File: src/rtl/lcd_frame_capture_if.sv
// Pixel-stream input, framebuffer write port and status flags of lcd_frame_capture.
// slave is the capture block's view; master is the driving/observing side.
interface lcd_frame_capture_if #(
  parameter int ADDR_W = 13
);
  logic [1:0]        pixel_data;
  logic              pixel_latch;
  logic              hsync;
  logic              vsync;
  logic [ADDR_W-1:0] fb_addr;
  logic [7:0]        fb_data;
  logic              fb_we;
  logic              fb_ready;
  logic              frame_done;
  logic              err_clr;
  logic              line_err;
  logic              frame_err;
  logic              ovf_err;

  modport slave (
    input  pixel_data, pixel_latch, hsync, vsync, fb_ready, err_clr,
    output fb_addr, fb_data, fb_we, frame_done, line_err, frame_err, ovf_err
  );

  modport master (
    output pixel_data, pixel_latch, hsync, vsync, fb_ready, err_clr,
    input  fb_addr, fb_data, fb_we, frame_done, line_err, frame_err, ovf_err
  );
endinterface

File: src/rtl/lcd_frame_capture.sv
// Packs the LCD 2-bit pixel stream 4-per-byte into a framebuffer; byte reaches fb_we one cycle after it completes.
// fb_* hold while fb_ready=0; one pending slot absorbs a second byte, a third is dropped and flagged in ovf_err.
module lcd_frame_capture #(
  parameter int H_PIXELS = 160,
  parameter int V_LINES  = 144,
  parameter int ADDR_W   = 13,
  parameter int FB_BASE  = 0
) (
  input  logic i_clock,
  input  logic i_reset_n,
  lcd_frame_capture_if.slave io_lcd
);
  localparam int XW = $clog2(H_PIXELS + 1);
  localparam int YW = $clog2(V_LINES + 1);
  localparam logic [XW-1:0]     LP_XMAX  = XW'(H_PIXELS);
  localparam logic [YW-1:0]     LP_YLAST = YW'(V_LINES - 1);
  localparam logic [YW-1:0]     LP_YMAX  = YW'(V_LINES);
  localparam logic [ADDR_W-1:0] LP_BASE  = ADDR_W'(FB_BASE);
  localparam logic [ADDR_W-1:0] LP_BPL   = ADDR_W'(H_PIXELS / 4);

  typedef enum logic [1:0] {S_WAIT_VSYNC, S_ACTIVE, S_DONE} state_t;

  state_t            r_state;
  logic              r_hs_q, r_vs_q;
  logic [XW-1:0]     r_x;
  logic [YW-1:0]     r_y;
  logic [7:0]        r_pack;
  logic              r_out_vld, r_pend_vld;
  logic [ADDR_W-1:0] r_out_addr, r_pend_addr;
  logic [7:0]        r_out_dat, r_pend_dat;
  logic              r_fd_wait, r_frame_done;
  logic              r_line_err, r_frame_err, r_ovf_err;

  logic              w_hs_rise, w_vs_rise, w_active, w_restart;
  logic              w_pix, w_pix_ok, w_pix_drop;
  logic [XW-1:0]     w_x_n;
  logic [XW-3:0]     w_col;
  logic [7:0]        w_pack_n, w_byte_dat;
  logic [ADDR_W-1:0] w_byte_addr;
  logic              w_line_end, w_last_end, w_full, w_flush, w_byte_vld;
  logic              w_acc, w_out_free, w_ovf;
  logic              w_out_vld_n, w_pend_vld_n, w_empty_n, w_line_bad;

  assign w_hs_rise  = io_lcd.hsync & ~r_hs_q;
  assign w_vs_rise  = io_lcd.vsync & ~r_vs_q;
  assign w_active   = (r_state == S_ACTIVE);
  assign w_restart  = w_active & w_vs_rise;

  // A restarting vsync overrides pixels and line ends arriving in the same cycle.
  assign w_pix      = w_active & ~w_vs_rise & io_lcd.pixel_latch;
  assign w_pix_ok   = w_pix & (r_x < LP_XMAX);
  assign w_pix_drop = w_pix & ~w_pix_ok;
  assign w_x_n      = r_x + XW'(w_pix_ok);
  assign w_pack_n   = w_pix_ok ? {r_pack[5:0], io_lcd.pixel_data} : r_pack;

  assign w_line_end = w_active & ~w_vs_rise & w_hs_rise;
  assign w_last_end = w_line_end & (r_y == LP_YLAST);
  assign w_line_bad = w_line_end & (w_x_n != LP_XMAX);
  assign w_full     = w_pix_ok & (w_x_n[1:0] == 2'b00);
  assign w_flush    = w_line_end & (w_x_n[1:0] != 2'b00);
  assign w_byte_vld = w_full | w_flush;
  assign w_col      = w_full ? r_x[XW-1:2] : w_x_n[XW-1:2];
  assign w_byte_addr = LP_BASE + ADDR_W'(r_y) * LP_BPL + ADDR_W'(w_col);

  // Pack register is a plain shift register; a partial group is left-aligned so stale bits fall off.
  always_comb begin
    w_byte_dat = w_pack_n;
    case (w_x_n[1:0])
      2'd1:    w_byte_dat = {w_pack_n[1:0], 6'd0};
      2'd2:    w_byte_dat = {w_pack_n[3:0], 4'd0};
      2'd3:    w_byte_dat = {w_pack_n[5:0], 2'd0};
      default: w_byte_dat = w_pack_n;
    endcase
  end

  assign w_acc        = r_out_vld & io_lcd.fb_ready;
  assign w_out_free   = ~r_out_vld | w_acc;
  assign w_ovf        = w_byte_vld & ~w_out_free & r_pend_vld;
  assign w_out_vld_n  = w_out_free ? (r_pend_vld | w_byte_vld) : 1'b1;
  assign w_pend_vld_n = w_out_free ? (r_pend_vld & w_byte_vld) : (r_pend_vld | w_byte_vld);
  assign w_empty_n    = ~w_out_vld_n & ~w_pend_vld_n;

  always_ff @(posedge i_clock or negedge i_reset_n) begin
    if (!i_reset_n) begin
      r_state      <= S_WAIT_VSYNC;
      r_hs_q       <= 1'b0;
      r_vs_q       <= 1'b0;
      r_x          <= '0;
      r_y          <= '0;
      r_pack       <= '0;
      r_out_vld    <= 1'b0;
      r_out_addr   <= '0;
      r_out_dat    <= '0;
      r_pend_vld   <= 1'b0;
      r_pend_addr  <= '0;
      r_pend_dat   <= '0;
      r_fd_wait    <= 1'b0;
      r_frame_done <= 1'b0;
      r_line_err   <= 1'b0;
      r_frame_err  <= 1'b0;
      r_ovf_err    <= 1'b0;
    end else begin
      r_hs_q <= io_lcd.hsync;
      r_vs_q <= io_lcd.vsync;
      r_pack <= w_pack_n;

      case (r_state)
        S_WAIT_VSYNC, S_DONE: begin
          if (w_vs_rise) begin
            r_state <= S_ACTIVE;
            r_x     <= '0;
            r_y     <= '0;
          end
        end
        S_ACTIVE: begin
          if (w_vs_rise) begin
            r_x <= '0;
            r_y <= '0;
          end else if (w_line_end) begin
            r_x <= '0;
            r_y <= (r_y == LP_YMAX) ? r_y : r_y + YW'(1);
            if (w_last_end) r_state <= S_DONE;
          end else begin
            r_x <= w_x_n;
          end
        end
        default: r_state <= S_WAIT_VSYNC;
      endcase

      r_out_vld  <= w_out_vld_n;
      r_pend_vld <= w_pend_vld_n;
      if (w_out_free) begin
        if (r_pend_vld) begin
          r_out_addr <= r_pend_addr;
          r_out_dat  <= r_pend_dat;
        end else if (w_byte_vld) begin
          r_out_addr <= w_byte_addr;
          r_out_dat  <= w_byte_dat;
        end
      end
      if (w_byte_vld && (w_out_free == r_pend_vld)) begin
        r_pend_addr <= w_byte_addr;
        r_pend_dat  <= w_byte_dat;
      end

      // frame_done waits until the last line has ended and nothing is left in the output stage.
      r_fd_wait    <= (w_last_end | r_fd_wait) & ~w_empty_n;
      r_frame_done <= (w_last_end | r_fd_wait) & w_empty_n;

      r_line_err  <= (r_line_err & ~io_lcd.err_clr) | w_pix_drop | w_line_bad;
      r_frame_err <= (r_frame_err & ~io_lcd.err_clr) | w_restart;
      r_ovf_err   <= (r_ovf_err & ~io_lcd.err_clr) | w_ovf;
    end
  end

  assign io_lcd.fb_we      = r_out_vld;
  assign io_lcd.fb_addr    = r_out_addr;
  assign io_lcd.fb_data    = r_out_dat;
  assign io_lcd.frame_done = r_frame_done;
  assign io_lcd.line_err   = r_line_err;
  assign io_lcd.frame_err  = r_frame_err;
  assign io_lcd.ovf_err    = r_ovf_err;
endmodule

File: src/flat_wrapper.sv
// flat-port wrapper written by rule: the top's interface ports become plain ports
module lcd_frame_capture_flat 
#(
  parameter int H_PIXELS = 160,
  parameter int V_LINES  = 144,
  parameter int ADDR_W   = 13,
  parameter int FB_BASE  = 0
)
  (i_clock, i_reset_n, io_lcd_pixel_data, io_lcd_pixel_latch, io_lcd_hsync, io_lcd_vsync, io_lcd_fb_ready, io_lcd_err_clr, io_lcd_fb_addr, io_lcd_fb_data, io_lcd_fb_we, io_lcd_frame_done, io_lcd_line_err, io_lcd_frame_err, io_lcd_ovf_err);
  lcd_frame_capture_if #(.ADDR_W(ADDR_W)) io_lcd_i ();
  input  logic i_clock;
  input  logic i_reset_n;
  input wire logic [$bits(io_lcd_i.pixel_data)-1:0] io_lcd_pixel_data;
  input wire logic [$bits(io_lcd_i.pixel_latch)-1:0] io_lcd_pixel_latch;
  input wire logic [$bits(io_lcd_i.hsync)-1:0] io_lcd_hsync;
  input wire logic [$bits(io_lcd_i.vsync)-1:0] io_lcd_vsync;
  input wire logic [$bits(io_lcd_i.fb_ready)-1:0] io_lcd_fb_ready;
  input wire logic [$bits(io_lcd_i.err_clr)-1:0] io_lcd_err_clr;
  output wire logic [$bits(io_lcd_i.fb_addr)-1:0] io_lcd_fb_addr;
  output wire logic [$bits(io_lcd_i.fb_data)-1:0] io_lcd_fb_data;
  output wire logic [$bits(io_lcd_i.fb_we)-1:0] io_lcd_fb_we;
  output wire logic [$bits(io_lcd_i.frame_done)-1:0] io_lcd_frame_done;
  output wire logic [$bits(io_lcd_i.line_err)-1:0] io_lcd_line_err;
  output wire logic [$bits(io_lcd_i.frame_err)-1:0] io_lcd_frame_err;
  output wire logic [$bits(io_lcd_i.ovf_err)-1:0] io_lcd_ovf_err;
  assign io_lcd_i.pixel_data = io_lcd_pixel_data;
  assign io_lcd_i.pixel_latch = io_lcd_pixel_latch;
  assign io_lcd_i.hsync = io_lcd_hsync;
  assign io_lcd_i.vsync = io_lcd_vsync;
  assign io_lcd_i.fb_ready = io_lcd_fb_ready;
  assign io_lcd_i.err_clr = io_lcd_err_clr;
  assign io_lcd_fb_addr = io_lcd_i.fb_addr;
  assign io_lcd_fb_data = io_lcd_i.fb_data;
  assign io_lcd_fb_we = io_lcd_i.fb_we;
  assign io_lcd_frame_done = io_lcd_i.frame_done;
  assign io_lcd_line_err = io_lcd_i.line_err;
  assign io_lcd_frame_err = io_lcd_i.frame_err;
  assign io_lcd_ovf_err = io_lcd_i.ovf_err;
  lcd_frame_capture #(.H_PIXELS(H_PIXELS), .V_LINES(V_LINES), .ADDR_W(ADDR_W), .FB_BASE(FB_BASE)) u_core (.i_clock(i_clock), .i_reset_n(i_reset_n), .io_lcd(io_lcd_i));
endmodule
File: config.mk
export PLATFORM = ihp-sg13g2
export DESIGN_NAME = lcd_frame_capture_flat
export DESIGN_NICKNAME = d
export VERILOG_FILES = /design/src/rtl/lcd_frame_capture_if.sv /design/src/rtl/lcd_frame_capture.sv /design/src/flat_wrapper.sv
export SDC_FILE = /design/constraint.sdc
export NUM_CORES = 1
export LEC_CHECK = 0
export ABC_AREA = 0
export BUFFER_PORTS_ARGS = -buffer_cell sg13g2_buf_2
export CAP_MARGIN = 0
export CORE_ASPECT_RATIO = 1.2
export CORE_MARGIN = 22
export CORE_UTILIZATION = 44
export CTS_CLUSTER_SIZE = 6
export DETAILED_ROUTE_END_ITERATION = 7
export SYNTH_ARGS = -nofsm -noshare
export SYNTH_HDL_FRONTEND = slang
export SYNTH_SLANG_ARGS = --single-unit
File: constraint.sdc
create_clock -name i_clock -period 4.8 [get_ports i_clock]
set_input_delay 0 -clock i_clock [delete_from_list [all_inputs] [get_ports i_clock]]
set_output_delay 0 -clock i_clock [all_outputs]
set_load 0.02 [all_outputs]
File: ihp-sg13g2_excerpts/config.mk
# Some lines of ihp-sg13g2/config.mk
# The design's config.mk overrides what is set with ?=.
export DONT_USE_CELLS += \
sg13g2_lgcp_1 \
sg13g2_sighold \
sg13g2_slgcp_1 \
sg13g2_dfrbp_2
export IO_PLACER_V ?= Metal2
export IO_PLACER_H ?= Metal3
export CORE_MARGIN ?= 17.5
export PLACE_DENSITY ?= 0.65
export MIN_ROUTING_LAYER    ?= Metal2
export MAX_ROUTING_LAYER    ?= Metal5
File: ihp-sg13g2_excerpts/tech.lef
# Some lines of ihp-sg13g2/lef/sg13g2_tech.lef
LAYER Metal1
  TYPE ROUTING ;
  DIRECTION HORIZONTAL ;
  PITCH 0.42 ;
  WIDTH 0.16 ;
END Metal1
LAYER Metal2
  TYPE ROUTING ;
  DIRECTION VERTICAL ;
  PITCH 0.48 ;
  WIDTH 0.20 ;
END Metal2
LAYER Metal3
  TYPE ROUTING ;
  DIRECTION HORIZONTAL ;
  PITCH 0.42 ;
  WIDTH 0.20 ;
END Metal3
LAYER Metal4
  TYPE ROUTING ;
  DIRECTION VERTICAL ;
  PITCH 0.48 ;
  WIDTH 0.20 ;
END Metal4
LAYER Metal5
  TYPE ROUTING ;
  DIRECTION HORIZONTAL ;
  PITCH 0.42 ;
  WIDTH 0.20 ;
END Metal5
# Some lines of ihp-sg13g2/lef/sg13g2_stdcell.lef
SITE CoreSite
  CLASS CORE ;
  SIZE 0.48 BY 3.78 ;
END CoreSite
File: ihp-sg13g2_excerpts/setRC.tcl
# Some lines of ihp-sg13g2/setRC.tcl
# Resistance in kohm and capacitance in pF, per um of wire. Final timing uses extracted values instead.
set_layer_rc -layer Metal2 -resistance 2.53519E-03 -capacitance 1.69121E-04
set_layer_rc -layer Metal3 -resistance 1.54329E-03 -capacitance 1.82832E-04
set_layer_rc -layer Metal4 -resistance 6.31424E-04 -capacitance 1.66454E-04
set_layer_rc -layer Metal5 -resistance 6.84051E-04 -capacitance 8.57431E-05
set_wire_rc -signal -resistance 2.07259E-03 -capacitance 1.73072E-04
set_wire_rc -clock -resistance 2.48603E-03 -capacitance 1.44812E-04
File: ihp-sg13g2_excerpts/cells.lib
/* Excerpt of the cell library that the flow read, with its values unchanged. Cells: for some kinds
   of gate, the type with the most instances after synthesis (run 1). It also covers part of the
   worst setup path after synthesis (run 1). Some of that path's arcs have their delay table, with
   only the index points near the path's slews and loads. Of an arc's conditions, only those that
   set its delay on the path are kept. Further tables are examples, with their first few index
   points only. Everything else is left out. */
/* ihp-sg13g2/lib/sg13g2_stdcell_typ_1p20V_25C.lib */
library (sg13g2_stdcell_typ_1p20V_25C) {
  delay_model : table_lookup;
  capacitive_load_unit (1,pf);
  leakage_power_unit : "1pW";
  time_unit : "1ns";
  voltage_unit : "1V";
  nom_temperature : 25;
  nom_voltage : 1.2;
  operating_conditions (sg13g2_stdcell_typ_1p20V_25C) {
    process : 1;
    temperature : 25;
    voltage : 1.2;
  }
  lu_table_template (TIMING_DELAY_7x7ds1) {
    variable_1 : input_net_transition;
    variable_2 : total_output_net_capacitance;
  }
  power_lut_template (passive_POWER_7x1ds1) {
    variable_1 : input_transition_time;
  }
  cell (sg13g2_a22oi_1) {
    area : 10.8486;
    pin (Y) {
      direction : "output";
      function : "!((A1*A2)+(B1*B2))";
      max_capacitance : 0.3;
      timing () {
        related_pin : "A2";
        timing_sense : negative_unate;
        timing_type : combinational;
        when : "(A1 * B1)";
        cell_fall (TIMING_DELAY_7x7ds1) {
          index_1 ("0.0186, 0.0966");
          index_2 ("0.001, 0.0234, 0.039");
          values ( \
            "0.0483823, 0.143352, 0.207556", \
            "0.0785711, 0.180684, 0.24529" \
          );
        }
      }
    }
    pin (A1) {
      direction : "input";
      capacitance : 0.00310361;
    }
    pin (A2) {
      direction : "input";
      capacitance : 0.00309569;
    }
    pin (B1) {
      direction : "input";
      capacitance : 0.00303787;
    }
    pin (B2) {
      direction : "input";
      capacitance : 0.00301539;
    }
  }
  cell (sg13g2_and2_1) {
    area : 9.072;
    pin (X) {
      direction : "output";
      function : "(A*B)";
      max_capacitance : 0.3;
      timing () {
        related_pin : "B";
        timing_sense : positive_unate;
        timing_type : combinational;
        cell_fall (TIMING_DELAY_7x7ds1) {
          index_1 ("0.0186, 0.0966, 0.174, 0.3294");
          index_2 ("0.001, 0.0234");
          values ( \
            "0.0614448, 0.117965", \
            "0.0973659, 0.155017", \
            "0.120862, 0.179861", \
            "0.154212, 0.216689" \
          );
        }
      }
    }
    pin (A) {
      direction : "input";
      capacitance : 0.00254256;
    }
    pin (B) {
      direction : "input";
      capacitance : 0.00253612;
    }
  }
  cell (sg13g2_dfrbpq_1) {
    area : 48.9888;
    cell_leakage_power : 510.516;
    pin (Q) {
      direction : "output";
      function : "IQ";
      max_capacitance : 0.3;
      timing () {
        related_pin : "CLK";
        timing_sense : non_unate;
        timing_type : rising_edge;
        cell_fall (TIMING_DELAY_7x7ds1) {
          index_1 ("0.0186, 0.0966, 0.174");
          index_2 ("0.001, 0.0234");
          values ( \
            "0.154285, 0.209118", \
            "0.191894, 0.246853", \
            "0.217177, 0.272107" \
          );
        }
      }
    }
    pin (CLK) {
      direction : "input";
      capacitance : 0.00276968;
      internal_power () {
        rise_power (passive_POWER_7x1ds1) {
          index_1 ("0.0186, 0.0966, 0.174");
          values ( \
            "0.0110468, 0.0106605, 0.0106869" \
          );
        }
      }
    }
    pin (D) {
      direction : "input";
      capacitance : 0.00141962;
    }
    pin (RESET_B) {
      direction : "input";
      capacitance : 0.00508666;
    }
    ff (IQ,IQN) {
      clear : "RESET_B'";
      clocked_on : "CLK";
      next_state : "D";
    }
  }
  cell (sg13g2_nand2_1) {
    area : 7.2576;
    cell_leakage_power : 81.2456;
    pin (Y) {
      direction : "output";
      function : "!(A*B)";
      max_capacitance : 0.3;
    }
    pin (A) {
      direction : "input";
      capacitance : 0.00288593;
    }
    pin (B) {
      direction : "input";
      capacitance : 0.00297812;
    }
  }
  cell (sg13g2_nand4_1) {
    area : 10.8864;
    pin (Y) {
      direction : "output";
      function : "!(A*B*C*D)";
      max_capacitance : 0.3;
      timing () {
        related_pin : "A";
        timing_sense : negative_unate;
        timing_type : combinational;
        cell_rise (TIMING_DELAY_7x7ds1) {
          index_1 ("0.0186, 0.0966");
          index_2 ("0.001, 0.0234");
          values ( \
            "0.0272544, 0.0907524", \
            "0.0525253, 0.133998" \
          );
        }
      }
    }
    pin (A) {
      direction : "input";
      capacitance : 0.00287103;
    }
    pin (B) {
      direction : "input";
      capacitance : 0.00301034;
    }
    pin (C) {
      direction : "input";
      capacitance : 0.00302907;
    }
    pin (D) {
      direction : "input";
      capacitance : 0.00299934;
    }
  }
  cell (sg13g2_nor2_1) {
    area : 7.2576;
    cell_leakage_power : 82.9235;
    pin (Y) {
      direction : "output";
      function : "!(A+B)";
      max_capacitance : 0.3;
    }
    pin (A) {
      direction : "input";
      capacitance : 0.00304068;
    }
    pin (B) {
      direction : "input";
      capacitance : 0.00291906;
    }
  }
  cell (sg13g2_o21ai_1) {
    area : 9.072;
    cell_leakage_power : 126.64;
    pin (Y) {
      direction : "output";
      function : "!((A1+A2)*B1)";
      max_capacitance : 0.3;
    }
    pin (A1) {
      direction : "input";
      capacitance : 0.00337155;
    }
    pin (A2) {
      direction : "input";
      capacitance : 0.0033406;
    }
    pin (B1) {
      direction : "input";
      capacitance : 0.00320963;
    }
  }
  cell (sg13g2_or2_1) {
    area : 9.072;
    pin (X) {
      direction : "output";
      function : "(A+B)";
      max_capacitance : 0.3;
      timing () {
        related_pin : "B";
        timing_sense : positive_unate;
        timing_type : combinational;
        cell_fall (TIMING_DELAY_7x7ds1) {
          index_1 ("0.0186, 0.0966");
          index_2 ("0.001, 0.0234, 0.039");
          values ( \
            "0.0860163, 0.150795, 0.186651", \
            "0.117977, 0.183621, 0.219802" \
          );
        }
      }
    }
    pin (A) {
      direction : "input";
      capacitance : 0.00246875;
    }
    pin (B) {
      direction : "input";
      capacitance : 0.00229712;
    }
  }
}
Word level (Yosys, flattened, before mapping). Index checks and enable logic that the tools add are counted.

Equal/unequal tests: 15. Multipliers: 1. Bitwise operators: 40. Reductions and logical operators: 11. Divide/modulo/power cells: 0. Add/subtract/negate cells: 3. Order comparisons: 1. Mux-type cells: 22. Shifts and indexed selects: 0.

Operators with widths (number): 2-to-1 mux 8 bit (9); one-hot mux 8 bit (2 select lines) (2); 2-to-1 mux 13 bit (2); one-hot mux 8 bit (3 select lines) (1); AND 1 bit (22); equality test 8 bit, second input constant (2); adder 13 x 6 -> 13 bit (1); multiplier 8 x 3 -> 10 bit, second input constant (1); NOT 1 bit (10); adder 8 x 1 -> 8 bit (1); adder 8 x 1 -> 8 bit, second input constant (1); < comparator 8 bit, second input constant (1); 2-to-1 mux 2 bit (4); inequality test 8 bit, second input constant (1); OR 1 bit (8); AND reduction 4 bit (2); equality test 2 bit, second input constant (3); 2-to-1 mux 6 bit (1); inequality test 2 bit, second input constant (3); inequality test 3 x 2 -> 1 bit, second input constant (2); nonzero test 2 bit (3); equality test 2 x 1 -> 1 bit, second input constant (2); logical NOT 2 bit (2); one-hot mux 2 bit (2 select lines) (1); 6 further kinds (8).

Word-level logic and storage cells: 110. Bits in latches: 0. Output and inout port bits: 26. Memory bits (read-only): 0. Memory bits (writable): 0. Input port bits: 9. Register bits after elaboration: 77. Memories kept: 0.

Depth between registers and ports, before layout. Gate-level depths: netlist (run 1).

Depth after elaboration: 16. Depth in mapped cells: 12. Mapped depth without buffers: 8.

Least setup slack after synthesis (run 1). Ideal clock, no wire load.

Kind: flip-flop to flip-flop. Start point: register u_core.r_x[6]. End point: register u_core.r_out_addr[12] (netlist: u_core.io_lcd.fb_addr[12]). Path buffers: 3. Required time: 4.678 ns. Slack: 3.258 ns. Library setup time: 0.122 ns. Clock period less this slack: 1.542 ns. Arrival: 1.420 ns. Stages on the path, launching flop included: 12. Cells stage by stage: dfrbpq_1 > buf_16 > o21ai_1 > and4_1 > buf_8 > a21o_1 > a22oi_1 > and2_1 > or2_1 > buf_4 > or4_1 > nand4_1.

Word-level cells in the longest chain between the ends: 9. Elaborated cells between the ends (all ways): 14. Classes of those cells: add/sub (2); order compare (1); mux (3); bitwise (4); reduce/logical (4).

Ends and longest elaborated chain: start: declaration (line lcd_frame_capture.sv:25) `logic [XW-1:0] r_x;`; start signal: assignment (line lcd_frame_capture.sv:124) `r_x <= w_x_n;`; < comparator 8 bit (line lcd_frame_capture.sv:51) `assign w_pix_ok = w_pix & (r_x < LP_XMAX);`; AND 1 bit (line lcd_frame_capture.sv:51); adder 8 x 1 -> 8 bit (line lcd_frame_capture.sv:53) `assign w_x_n = r_x + XW'(w_pix_ok);`; logical NOT 2 bit (line lcd_frame_capture.sv:59) `assign w_full = w_pix_ok & (w_x_n[1:0] == 2'b00);`; AND 1 bit (line lcd_frame_capture.sv:59); 2-to-1 mux 6 bit (line lcd_frame_capture.sv:62) `assign w_col = w_full ? r_x[XW-1:2] : w_x_n[XW-1:2];`; adder 13 x 6 -> 13 bit (line lcd_frame_capture.sv:63) `assign w_byte_addr = LP_BASE + ADDR_W'(r_y) * LP_BPL + ADDR_W'(w_col);`; 2-to-1 mux 13 bit (line lcd_frame_capture.sv:136) `end else if (w_byte_vld) begin`; 2-to-1 mux 13 bit (line lcd_frame_capture.sv:133) `if (r_pend_vld) begin`; end signal: assignment (line lcd_frame_capture.sv:134) `r_out_addr <= r_pend_addr;`; end signal: assignment (line lcd_frame_capture.sv:137) `r_out_addr <= w_byte_addr;`; end: declaration (line lcd_frame_capture.sv:29) `logic [ADDR_W-1:0] r_out_addr, r_pend_addr;`.

Parallel ways exist; a longest one is shown, timed or not. The select of a mux whose other input is x is not followed. A chain may end at the register's enable or synchronous reset.

Worst setup path in the final report (run 1).
Start point: register u_core.r_state[0]. End point: register u_core.r_out_addr[12] (netlist: u_core.io_lcd.fb_addr[12]).

Word-level cells in the longest chain between the ends: 11. Elaborated cells between the ends (all ways): 17. Classes of those cells: add/sub (2); eq/ne (1); mux (3); bitwise (7); reduce/logical (4).

Ends and longest elaborated chain: start: declaration (line lcd_frame_capture.sv:23) `state_t r_state;`; start signal: assignment (line lcd_frame_capture.sv:85) `r_state <= S_WAIT_VSYNC;`; start signal: assignment (line lcd_frame_capture.sv:110) `r_state <= S_ACTIVE;`; start signal: assignment (line lcd_frame_capture.sv:122) `if (w_last_end) r_state <= S_DONE;`; equality test 2 x 1 -> 1 bit * (line lcd_frame_capture.sv:46) `assign w_active = (r_state == S_ACTIVE);`; AND 1 bit * (line lcd_frame_capture.sv:50, lcd_frame_capture.sv:56); AND 1 bit (line lcd_frame_capture.sv:50) `assign w_pix = w_active & ~w_vs_rise & io_lcd.pixel_latch;`; AND 1 bit (line lcd_frame_capture.sv:51); adder 8 x 1 -> 8 bit (line lcd_frame_capture.sv:53); logical NOT 2 bit (line lcd_frame_capture.sv:59); AND 1 bit (line lcd_frame_capture.sv:59); 2-to-1 mux 6 bit (line lcd_frame_capture.sv:62); adder 13 x 6 -> 13 bit (line lcd_frame_capture.sv:63); 2-to-1 mux 13 bit (line lcd_frame_capture.sv:136); 2-to-1 mux 13 bit (line lcd_frame_capture.sv:133).

Mark *: on every way between the ends. The rest lies on a longest branch, timed or not. The select of a mux whose other input is x is not followed.

Use of the excerpt's cells after synthesis (run 1).
Cells by type: dfrbpq_1 (number 77, area of all instances 3772.1 um2); o21ai_1 (number 60, area of all instances 544.3 um2); nor2_1 (number 50, area of all instances 362.9 um2); nand2_1 (number 44, area of all instances 319.3 um2); a22oi_1 (number 13, area of all instances 141.0 um2); and2_1 (number 12, area of all instances 108.9 um2); nand4_1 (number 7, area of all instances 76.2 um2); or2_1 (number 2, area of all instances 18.1 um2); types not in the excerpt (27) (number 220, area of all instances 2543.8 um2); total (number 485, area of all instances 7886.7 um2).

Worst setup path after synthesis (run 1), arc by arc. Ideal clock, no wire load.

Kind: flip-flop to flip-flop. Launch clock arrival: 0.0000 ns.

Arc by arc: dfrbpq_1 (pins CLK to Q, transitions rise to fall, input transition 0.0000 ns, load capacitance 0.0168 pF, arc delay 0.1839 ns, output arrival 0.1839 ns); buf_16 (pins A to X, transitions fall to fall, input transition 0.0597 ns, load capacitance 0.0317 pF, arc delay 0.0882 ns, output arrival 0.2720 ns); o21ai_1 (pins A1 to Y, transitions fall to rise, input transition 0.0233 ns, load capacitance 0.0092 pF, arc delay 0.1260 ns, output arrival 0.3981 ns); and4_1 (pins D to X, transitions rise to rise, input transition 0.1276 ns, load capacitance 0.0087 pF, arc delay 0.2046 ns, output arrival 0.6027 ns); buf_8 (pins A to X, transitions rise to rise, input transition 0.0615 ns, load capacitance 0.0110 pF, arc delay 0.0806 ns, output arrival 0.6833 ns); a21o_1 (pins A2 to X, transitions rise to rise, input transition 0.0212 ns, load capacitance 0.0032 pF, arc delay 0.0926 ns, output arrival 0.7759 ns); a22oi_1 (pins A2 to Y, transitions rise to fall, input transition 0.0318 ns, load capacitance 0.0142 pF, arc delay 0.1104 ns, output arrival 0.8863 ns); and2_1 (pins B to X, transitions fall to fall, input transition 0.1253 ns, load capacitance 0.0051 pF, arc delay 0.1167 ns, output arrival 1.0030 ns); or2_1 (pins B to X, transitions fall to fall, input transition 0.0300 ns, load capacitance 0.0036 pF, arc delay 0.0981 ns, output arrival 1.1010 ns); buf_4 (pins A to X, transitions fall to fall, input transition 0.0298 ns, load capacitance 0.0297 pF, arc delay 0.0877 ns, output arrival 1.1888 ns); or4_1 (pins B to X, transitions fall to fall, input transition 0.0375 ns, load capacitance 0.0028 pF, arc delay 0.1949 ns, output arrival 1.3837 ns); nand4_1 (pins A to Y, transitions fall to rise, input transition 0.0418 ns, load capacitance 0.0014 pF, arc delay 0.0360 ns, output arrival 1.4197 ns).

Arrival: 1.4197 ns. Required time: 4.6779 ns. Slack: 3.2582 ns.

==> qor.csv, run 1 <==
stage;metric;value;unit
grt;grt.busiest_layer;Metal2;
grt;grt.overflow.total;0;
synth;syn-cell-area;7890;um^2
sta;tns;0;ns
placed_design;gp_congestion;0.504;
sta;final.period_utilization;41.8;%
cells_and_area;syn2layout_area_growth;13.7;%
routing;wirelength;12900;um
routing;metal2_length;6710;um
critical_path;cp-start-kind;flop;
hold_path;hold_class;in2reg;
routing;vias_per_cell;6.29;
sta;worst_slew_pin_slew;0.374;ns
clock_network;cts_buffers;17;
grt;grt_pass1_vias;3657;
sta;fin_ws;2.79;ns
power;total_power;0.00224;W
synth;syn_inst;485;
synth;yosysSeqAreaShare;47.8;%
run;cap_violations;0;
sta;slew_headroom;85.1;%
synth;ys_top_cells_by_area;dfrbpq_1, o21ai_1, mux2_1;
cells_and_area;ff_latch_area;3770;um^2
sta;slew_viol_final;0;
clock_network;h-tree-depth;4;
synth;synthFlopType;dfrbpq_1;
synth;avgSynthCellArea;16.3;um^2
cells_and_area;fin_cells;554;
clock_network;clock_path_buffers;2;
routing;drtIter0Drc;188;
floorplanning;die_w;166;um
cells_and_area;final_cell_mix;dfrbpq_1, o21ai_1, nor2_1;
sta;hold_viol;0;
grt;grt.metal2_usage;14.9;%
synth;synth_fp_nets;494;
synth;yosys_warnings;1;
grt;grt_pass1_wl;21500;um
clock_network;cts_tree;built;
critical_path;cpPeakStageDelay;0.39;ns
critical_path;slowest_stage;nand4_1;
grt;use_metal4;0;%
routing;vias;3487;
outcome;violations;fanout limit;
sta;drv_fanout;1;
sta;setup_violations;0;
outcome;status;finished with violations;
clock_network;cts_setup_buffers;0;
critical_path;required;4.97;ns
grt;grtUsagemetal3;9.16;%
sta;fin_skew;0.00988;ns
floorplanning;core;17500;um^2
grt;antenna_found_initial;0;
routing;ant_nets;0;
routing;drt_first_pass_iters;4;
critical_path;path_max_fanout;7;
clock_network;clockRootBuffer;buf_8;
cells_and_area;fillerInstances;1017;
critical_path;arrival;2.18;ns
placed_design;port_buffers;34;
placed_design;dp_slack;2.80;ns
power;peakVddDrop;4500;uV
clock_network;cts_num_sinks;77;
floorplanning;start_util;45.0;%
grt;grt_max_degree;17;
synth;yosysTopAreaCellShare;47.8;%
floorplanning;rows;38;
critical_path;path_class;reg2reg;
routing;wl_metal3;5850;um
sta;fin_crit;2.01;ns
cells_and_area;nNetsFinal;562;
clock_network;insertion_delay;0.30;ns
routing;drc;0;
synth;ys_seq_elements;77;
critical_path;cp-end-kind;flop;
clock_network;holdBufCountCts;7;
cells_and_area;final_common_cell;dfrbpq_1;
clock_network;cts_resized;0;
cells_and_area;layout-drive-gt1-share;10.3;%
floorplanning;taps;0;
placed_design;dp_cells;527;
routing;wl_metal4;373;um
floorplanning;die_h;191;um
grt;grt_usage;5.84;%
floorplanning;die_area;31700;um^2
placed_design;dp_hpwl;10000;um
cells_and_area;num_antenna_cells;0;
critical_path;crit_path_cell_trace;nor2b_1 -> nand4_1 -> nand2b_1 -> a22oi_1 -> and2_1 -> nor2_1 -> buf_1 -> nand4_1 -> nand4_1;
floorplanning;ios;35;
critical_path;worst_path_most_repeated_cell;nand4_1;
cells_and_area;multi_input_area;3550;um^2
routing;wl_per_cell;23.3;um
power;leakage;584;nW
sta;fmax;498;MHz
synth;yosysTopAreaCell;dfrbpq_1;
synth;yosysUniqueCellTypes;35;
power;p_per_area;250;nW/um^2
clock_network;cts.clk_slew.worst_paths;0.03;ns
sta;rsz0062_at_grt;false;
cell usage after synthesis, types with 3 or more instances:
cell and number:
and4_1 3, mux2_1 21, xnor2_1 23, a21oi_1 36, buf_1 18, nand2b_1 10, a22oi_1 13, inv_1 22
nor3_1 7, buf_4 4, a221oi_1 4, xor2_1 5, o21ai_1 60, a21o_1 12, and2_1 12, nand2_1 44
buf_8 5, dfrbpq_1 77, nor2_1 50, nand3_1 15, nor2b_1 8, nand4_1 7, buf_2 10
per-layer routing:
layer,share of wire (%),up-vias
Metal1,-,1854
Metal2,52,1574
Metal3,45,59
Metal4,2.9,0
Metal5,0,-
final timing paths:
| kind | cells past startpoint | from | slack, ns | endpoint |
|---|---|---|---|---|
| worst max-delay path | 9 | u_core.r_state[0]$_DFFE_PN0P_ | 2.79 | u_core.io_lcd.fb_addr[12]$_DFFE_PN0P_ |
| min in group asynchronous | 2 | i_reset_n | 0.30 | u_core.r_y[7]$_DFFE_PN0P_ |
| worst max register to register | 9 | u_core.r_state[0]$_DFFE_PN0P_ | 2.79 | u_core.io_lcd.fb_addr[12]$_DFFE_PN0P_ |
| max in group asynchronous | 7 | i_reset_n | 3.30 | u_core.r_pend_dat[1]$_DFFE_PN0P_ |
| worst min register to register | 2 | u_core.io_lcd.fb_data[0]$_DFFE_PN0P_ | 0.28 | u_core.io_lcd.fb_data[0]$_DFFE_PN0P_ |
| worst min-delay path | 4 | io_lcd_fb_ready | 0.08 | u_core.r_pend_vld$_DFF_PN0_ |
where the power goes:
part | total, W | switching, W | internal (W)
Sequential | 0.00114 | 0.0000602 | 0.00108
Combinational | 0.000388 | 0.000224 | 0.000164
Clock | 0.000706 | 0.000206 | 0.000500
Total | 0.00224 | 0.000491 | 0.00175
flip-flops by register name, indices dropped and copies added, names as in the netlist, 2 cells and up:
signal,count
u_core.io_lcd.fb_addr,13
u_core.r_pend_addr,13
u_core.io_lcd.fb_data,8
u_core.r_pack,8
u_core.r_pend_dat,8
u_core.r_x,8
u_core.r_y,8
u_core.r_state,2
cells by family (layout without fill, tap and decap cells):
group / Yosys count / after routing / synth area share (%)
simple gates: 172 / 172 / 18.6
compound gates: 125 / 125 / 15.5
flops: 77 / 77 / 47.8
buf+inv: 60 / 129 / 7.13
xor+xnor: 28 / 28 / 5.15
mux: 23 / 23 / 5.80
area by class of cell:
class	instances	area share, %
flip-flops and latches	77	42.1
repair buffers	87	8.44
multi-input cells	348	39.6
clock buffers	17	8.36
inverters	22	1.34
clock inverters	3	0.182
worst max-delay path, delay by kind of cell, from the launching register on:
family | cells | cell delay [ns]
simple gates | 7 | 1.30
buf+inv | 1 | 0.22
flops | 1 | 0.20
compound gates | 1 | 0.18
per-stage QoR:
step / cell area, um^2 / util (%) / hold slack (ns)
finish: 8970 / 51.2 / 0.0758
global route: 8970 / 51.2 / 0.0907
CTS: 8970 / 51.2 / 0.0561
detailed placement: 8090 / 46.2 / 0.101
global placement: 8090 / 46.2 / 0.100
floorplan: 7890 / - / 0.0322
(Power assumes the default switching activity.)
==> run 2, diff against run 1 <==
==> constraint.sdc (replaced) <==
create_clock -name i_clock -period 2 [get_ports i_clock]
set_input_delay 0 -clock i_clock [delete_from_list [all_inputs] [get_ports i_clock]]
set_output_delay 0 -clock i_clock [all_outputs]
set_load 0.02 [all_outputs]
==> run 2 against run 1 <==
The run still ends with fanout limit unresolved. Clock power up 140%. Die area unchanged. Hold slack worse by 0.0016 ns. Count of clock-buffer cells in the layout unchanged. Non-clock buffer count up 11. Sequential share of layout area down 0.45 points. Critical path depth up 1. Design area up 1.1%. Sequential cell count unchanged. Highest routed layer unchanged. Largest power group unchanged.
==> qor.csv, run 2 (same netlist as run 1, synthesis figures left out) <==
stage;metric;value;unit
sta;drv_fanout;1;
grt;grt_usage;5.95;%
power;leakage;584;nW
cells_and_area;nNetsFinal;573;
sta;fin_skew;0.00659;ns
routing;wl_per_cell;23.5;um
placed_design;port_buffers;34;
cells_and_area;num_antenna_cells;0;
placed_design;gp_congestion;0.505;
floorplanning;die_h;191;um
floorplanning;core;17500;um^2
placed_design;dp_hpwl;10300;um
routing;drtIter0Drc;242;
sta;slew_headroom;85.5;%
grt;grt.overflow.total;0;
floorplanning;taps;0;
routing;wirelength;13300;um
grt;grt_max_degree;17;
floorplanning;die_area;31700;um^2
critical_path;path_max_fanout;7;
clock_network;cts_num_sinks;77;
floorplanning;die_w;166;um
clock_network;cts.clk_slew.worst_paths;0.03;ns
critical_path;path_class;reg2reg;
routing;metal2_length;6840;um
critical_path;required;2.15;ns
cells_and_area;post-route-util;51.8;%
sta;final.period_utilization;91.0;%
sta;rsz0062_at_grt;false;
critical_path;cp-start-kind;flop;
clock_network;cts_setup_buffers;0;
clock_network;clock_path_buffers;2;
sta;slew_viol_final;0;
critical_path;cp-end-kind;flop;
clock_network;h-tree-depth;4;
sta;fin_crit;1.82;ns
floorplanning;ios;35;
cells_and_area;final_cell_mix;dfrbpq_1, o21ai_1, nor2_1, buf_1, nand2_1;
floorplanning;start_util;45.0;%
sta;setup_violations;0;
routing;vias_per_cell;6.32;
clock_network;cts_tree;built;
sta;fmax;550;MHz
power;p_per_area;594;nW/um^2
outcome;violations;fanout limit;
sta;tns;0;ns
power;peakVddDrop;8020;uV
clock_network;insertion_delay;0.29;ns
sta;fin_ws;0.181;ns
cells_and_area;fillerInstances;997;
sta;hold_viol;0;
routing;topRoutingLayerUsed;Metal4;
grt;grt_pass1_vias;3694;
floorplanning;rows;38;
routing;wl_metal3;6000;um
clock_network;cts_resized;0;
clock_network;cts_buffers;17;
routing;wl_metal4;411;um
clock_network;clockRootBuffer;buf_8;
routing;ant_nets;0;
outcome;status;finished with violations;
hold_path;hold_class;in2reg;
run;cap_violations;0;
routing;drc;0;
routing;vias;3569;
grt;antenna_found_initial;0;
routing;drt_first_pass_iters;4;
critical_path;arrival;1.97;ns
placed_design;dp_slack;0.180;ns
sta;worst_slew_pin_slew;0.362;ns
critical_path;timing.reg2reg.setup_slack;0.18;ns
cells_and_area;layout-drive-gt1-share;11.3;%
cells_and_area;final_common_cell;dfrbpq_1;
grt;grt_pass1_wl;21900;um
cells_and_area;syn2layout_area_growth;14.9;%
run 2: changes by cell type in the layout (fill, tap and decap cells not counted), sizes merged:
cell / delta
buf: +11
run 2: worst paths after layout:
kind                                                 startpoint                                     to  depth (start not counted)
min reg2reg                u_core.io_lcd.fb_data[4]$_DFFE_PN0P_   u_core.io_lcd.fb_data[4]$_DFFE_PN0P_                          2
min                                             io_lcd_fb_ready            u_core.r_pend_vld$_DFF_PN0_                          4
min in group asynchronous                             i_reset_n              u_core.r_y[6]$_DFFE_PN0P_                          2
max                                   u_core.r_x[5]$_DFFE_PN0P_  u_core.io_lcd.fb_addr[12]$_DFFE_PN0P_                         10
max in group asynchronous                             i_reset_n       u_core.r_pend_dat[0]$_DFFE_PN0P_                          5
max reg2reg                           u_core.r_x[5]$_DFFE_PN0P_  u_core.io_lcd.fb_addr[12]$_DFFE_PN0P_                         10
run 2: stage by stage:
stage,power [W],instance area (um^2),hold slack (ns),std cells
6_report,0.00539,9060,0.0741,565
5_1_grt,0.00563,9060,0.0614,565
4_1_cts,0.00544,9060,0.0543,565
3_5_place_dp,0.00372,8180,0.103,538
3_3_place_gp,0.00369,8180,0.101,538
2_1_floorplan,0.00343,7890,0.0322,485
run 2: what timing repair did:
action	in CTS	in global routing
hold buffers	7	0
endpoints found under the hold margin	11	0
setup endpoints to repair	0	0
run 2: layout make-up:
type	instances	area (um^2)	area share [%]
multi-input cells	348	3550	39.2
flip-flops and latches	77	3770	41.6
clock inverters	3	16.3	0.180
clock buffers	17	749	8.27
repair buffers	98	855	9.43
inverters	22	120	1.32
run 2: where the power goes:
part           internal [W]  switching [W]  total (W)
logic              0.000405       0.000548   0.000952
clock network       0.00120       0.000488    0.00169
registers           0.00260       0.000148    0.00275
total               0.00420        0.00118    0.00539
run 2: per-layer routing:
layer | track usage [%] | up-vias
Metal5 | 0 | -
Metal3 | 9.40 | 65
Metal1 | - | 1879
Metal2 | 15.1 | 1625
Metal4 | 0 | 0
run 2: worst max-delay path, cell delays in order, from the launching register on:
cell and delay (ns):
dfrbpq_1 0.23, o21ai_1 0.18, and4_1 0.28, a21o_1 0.14, a22oi_1 0.14, and2_1 0.13, or2_1 0.16, buf_4 0.11
buf_1 0.12, nand2_1 0.06, nand4_1 0.12
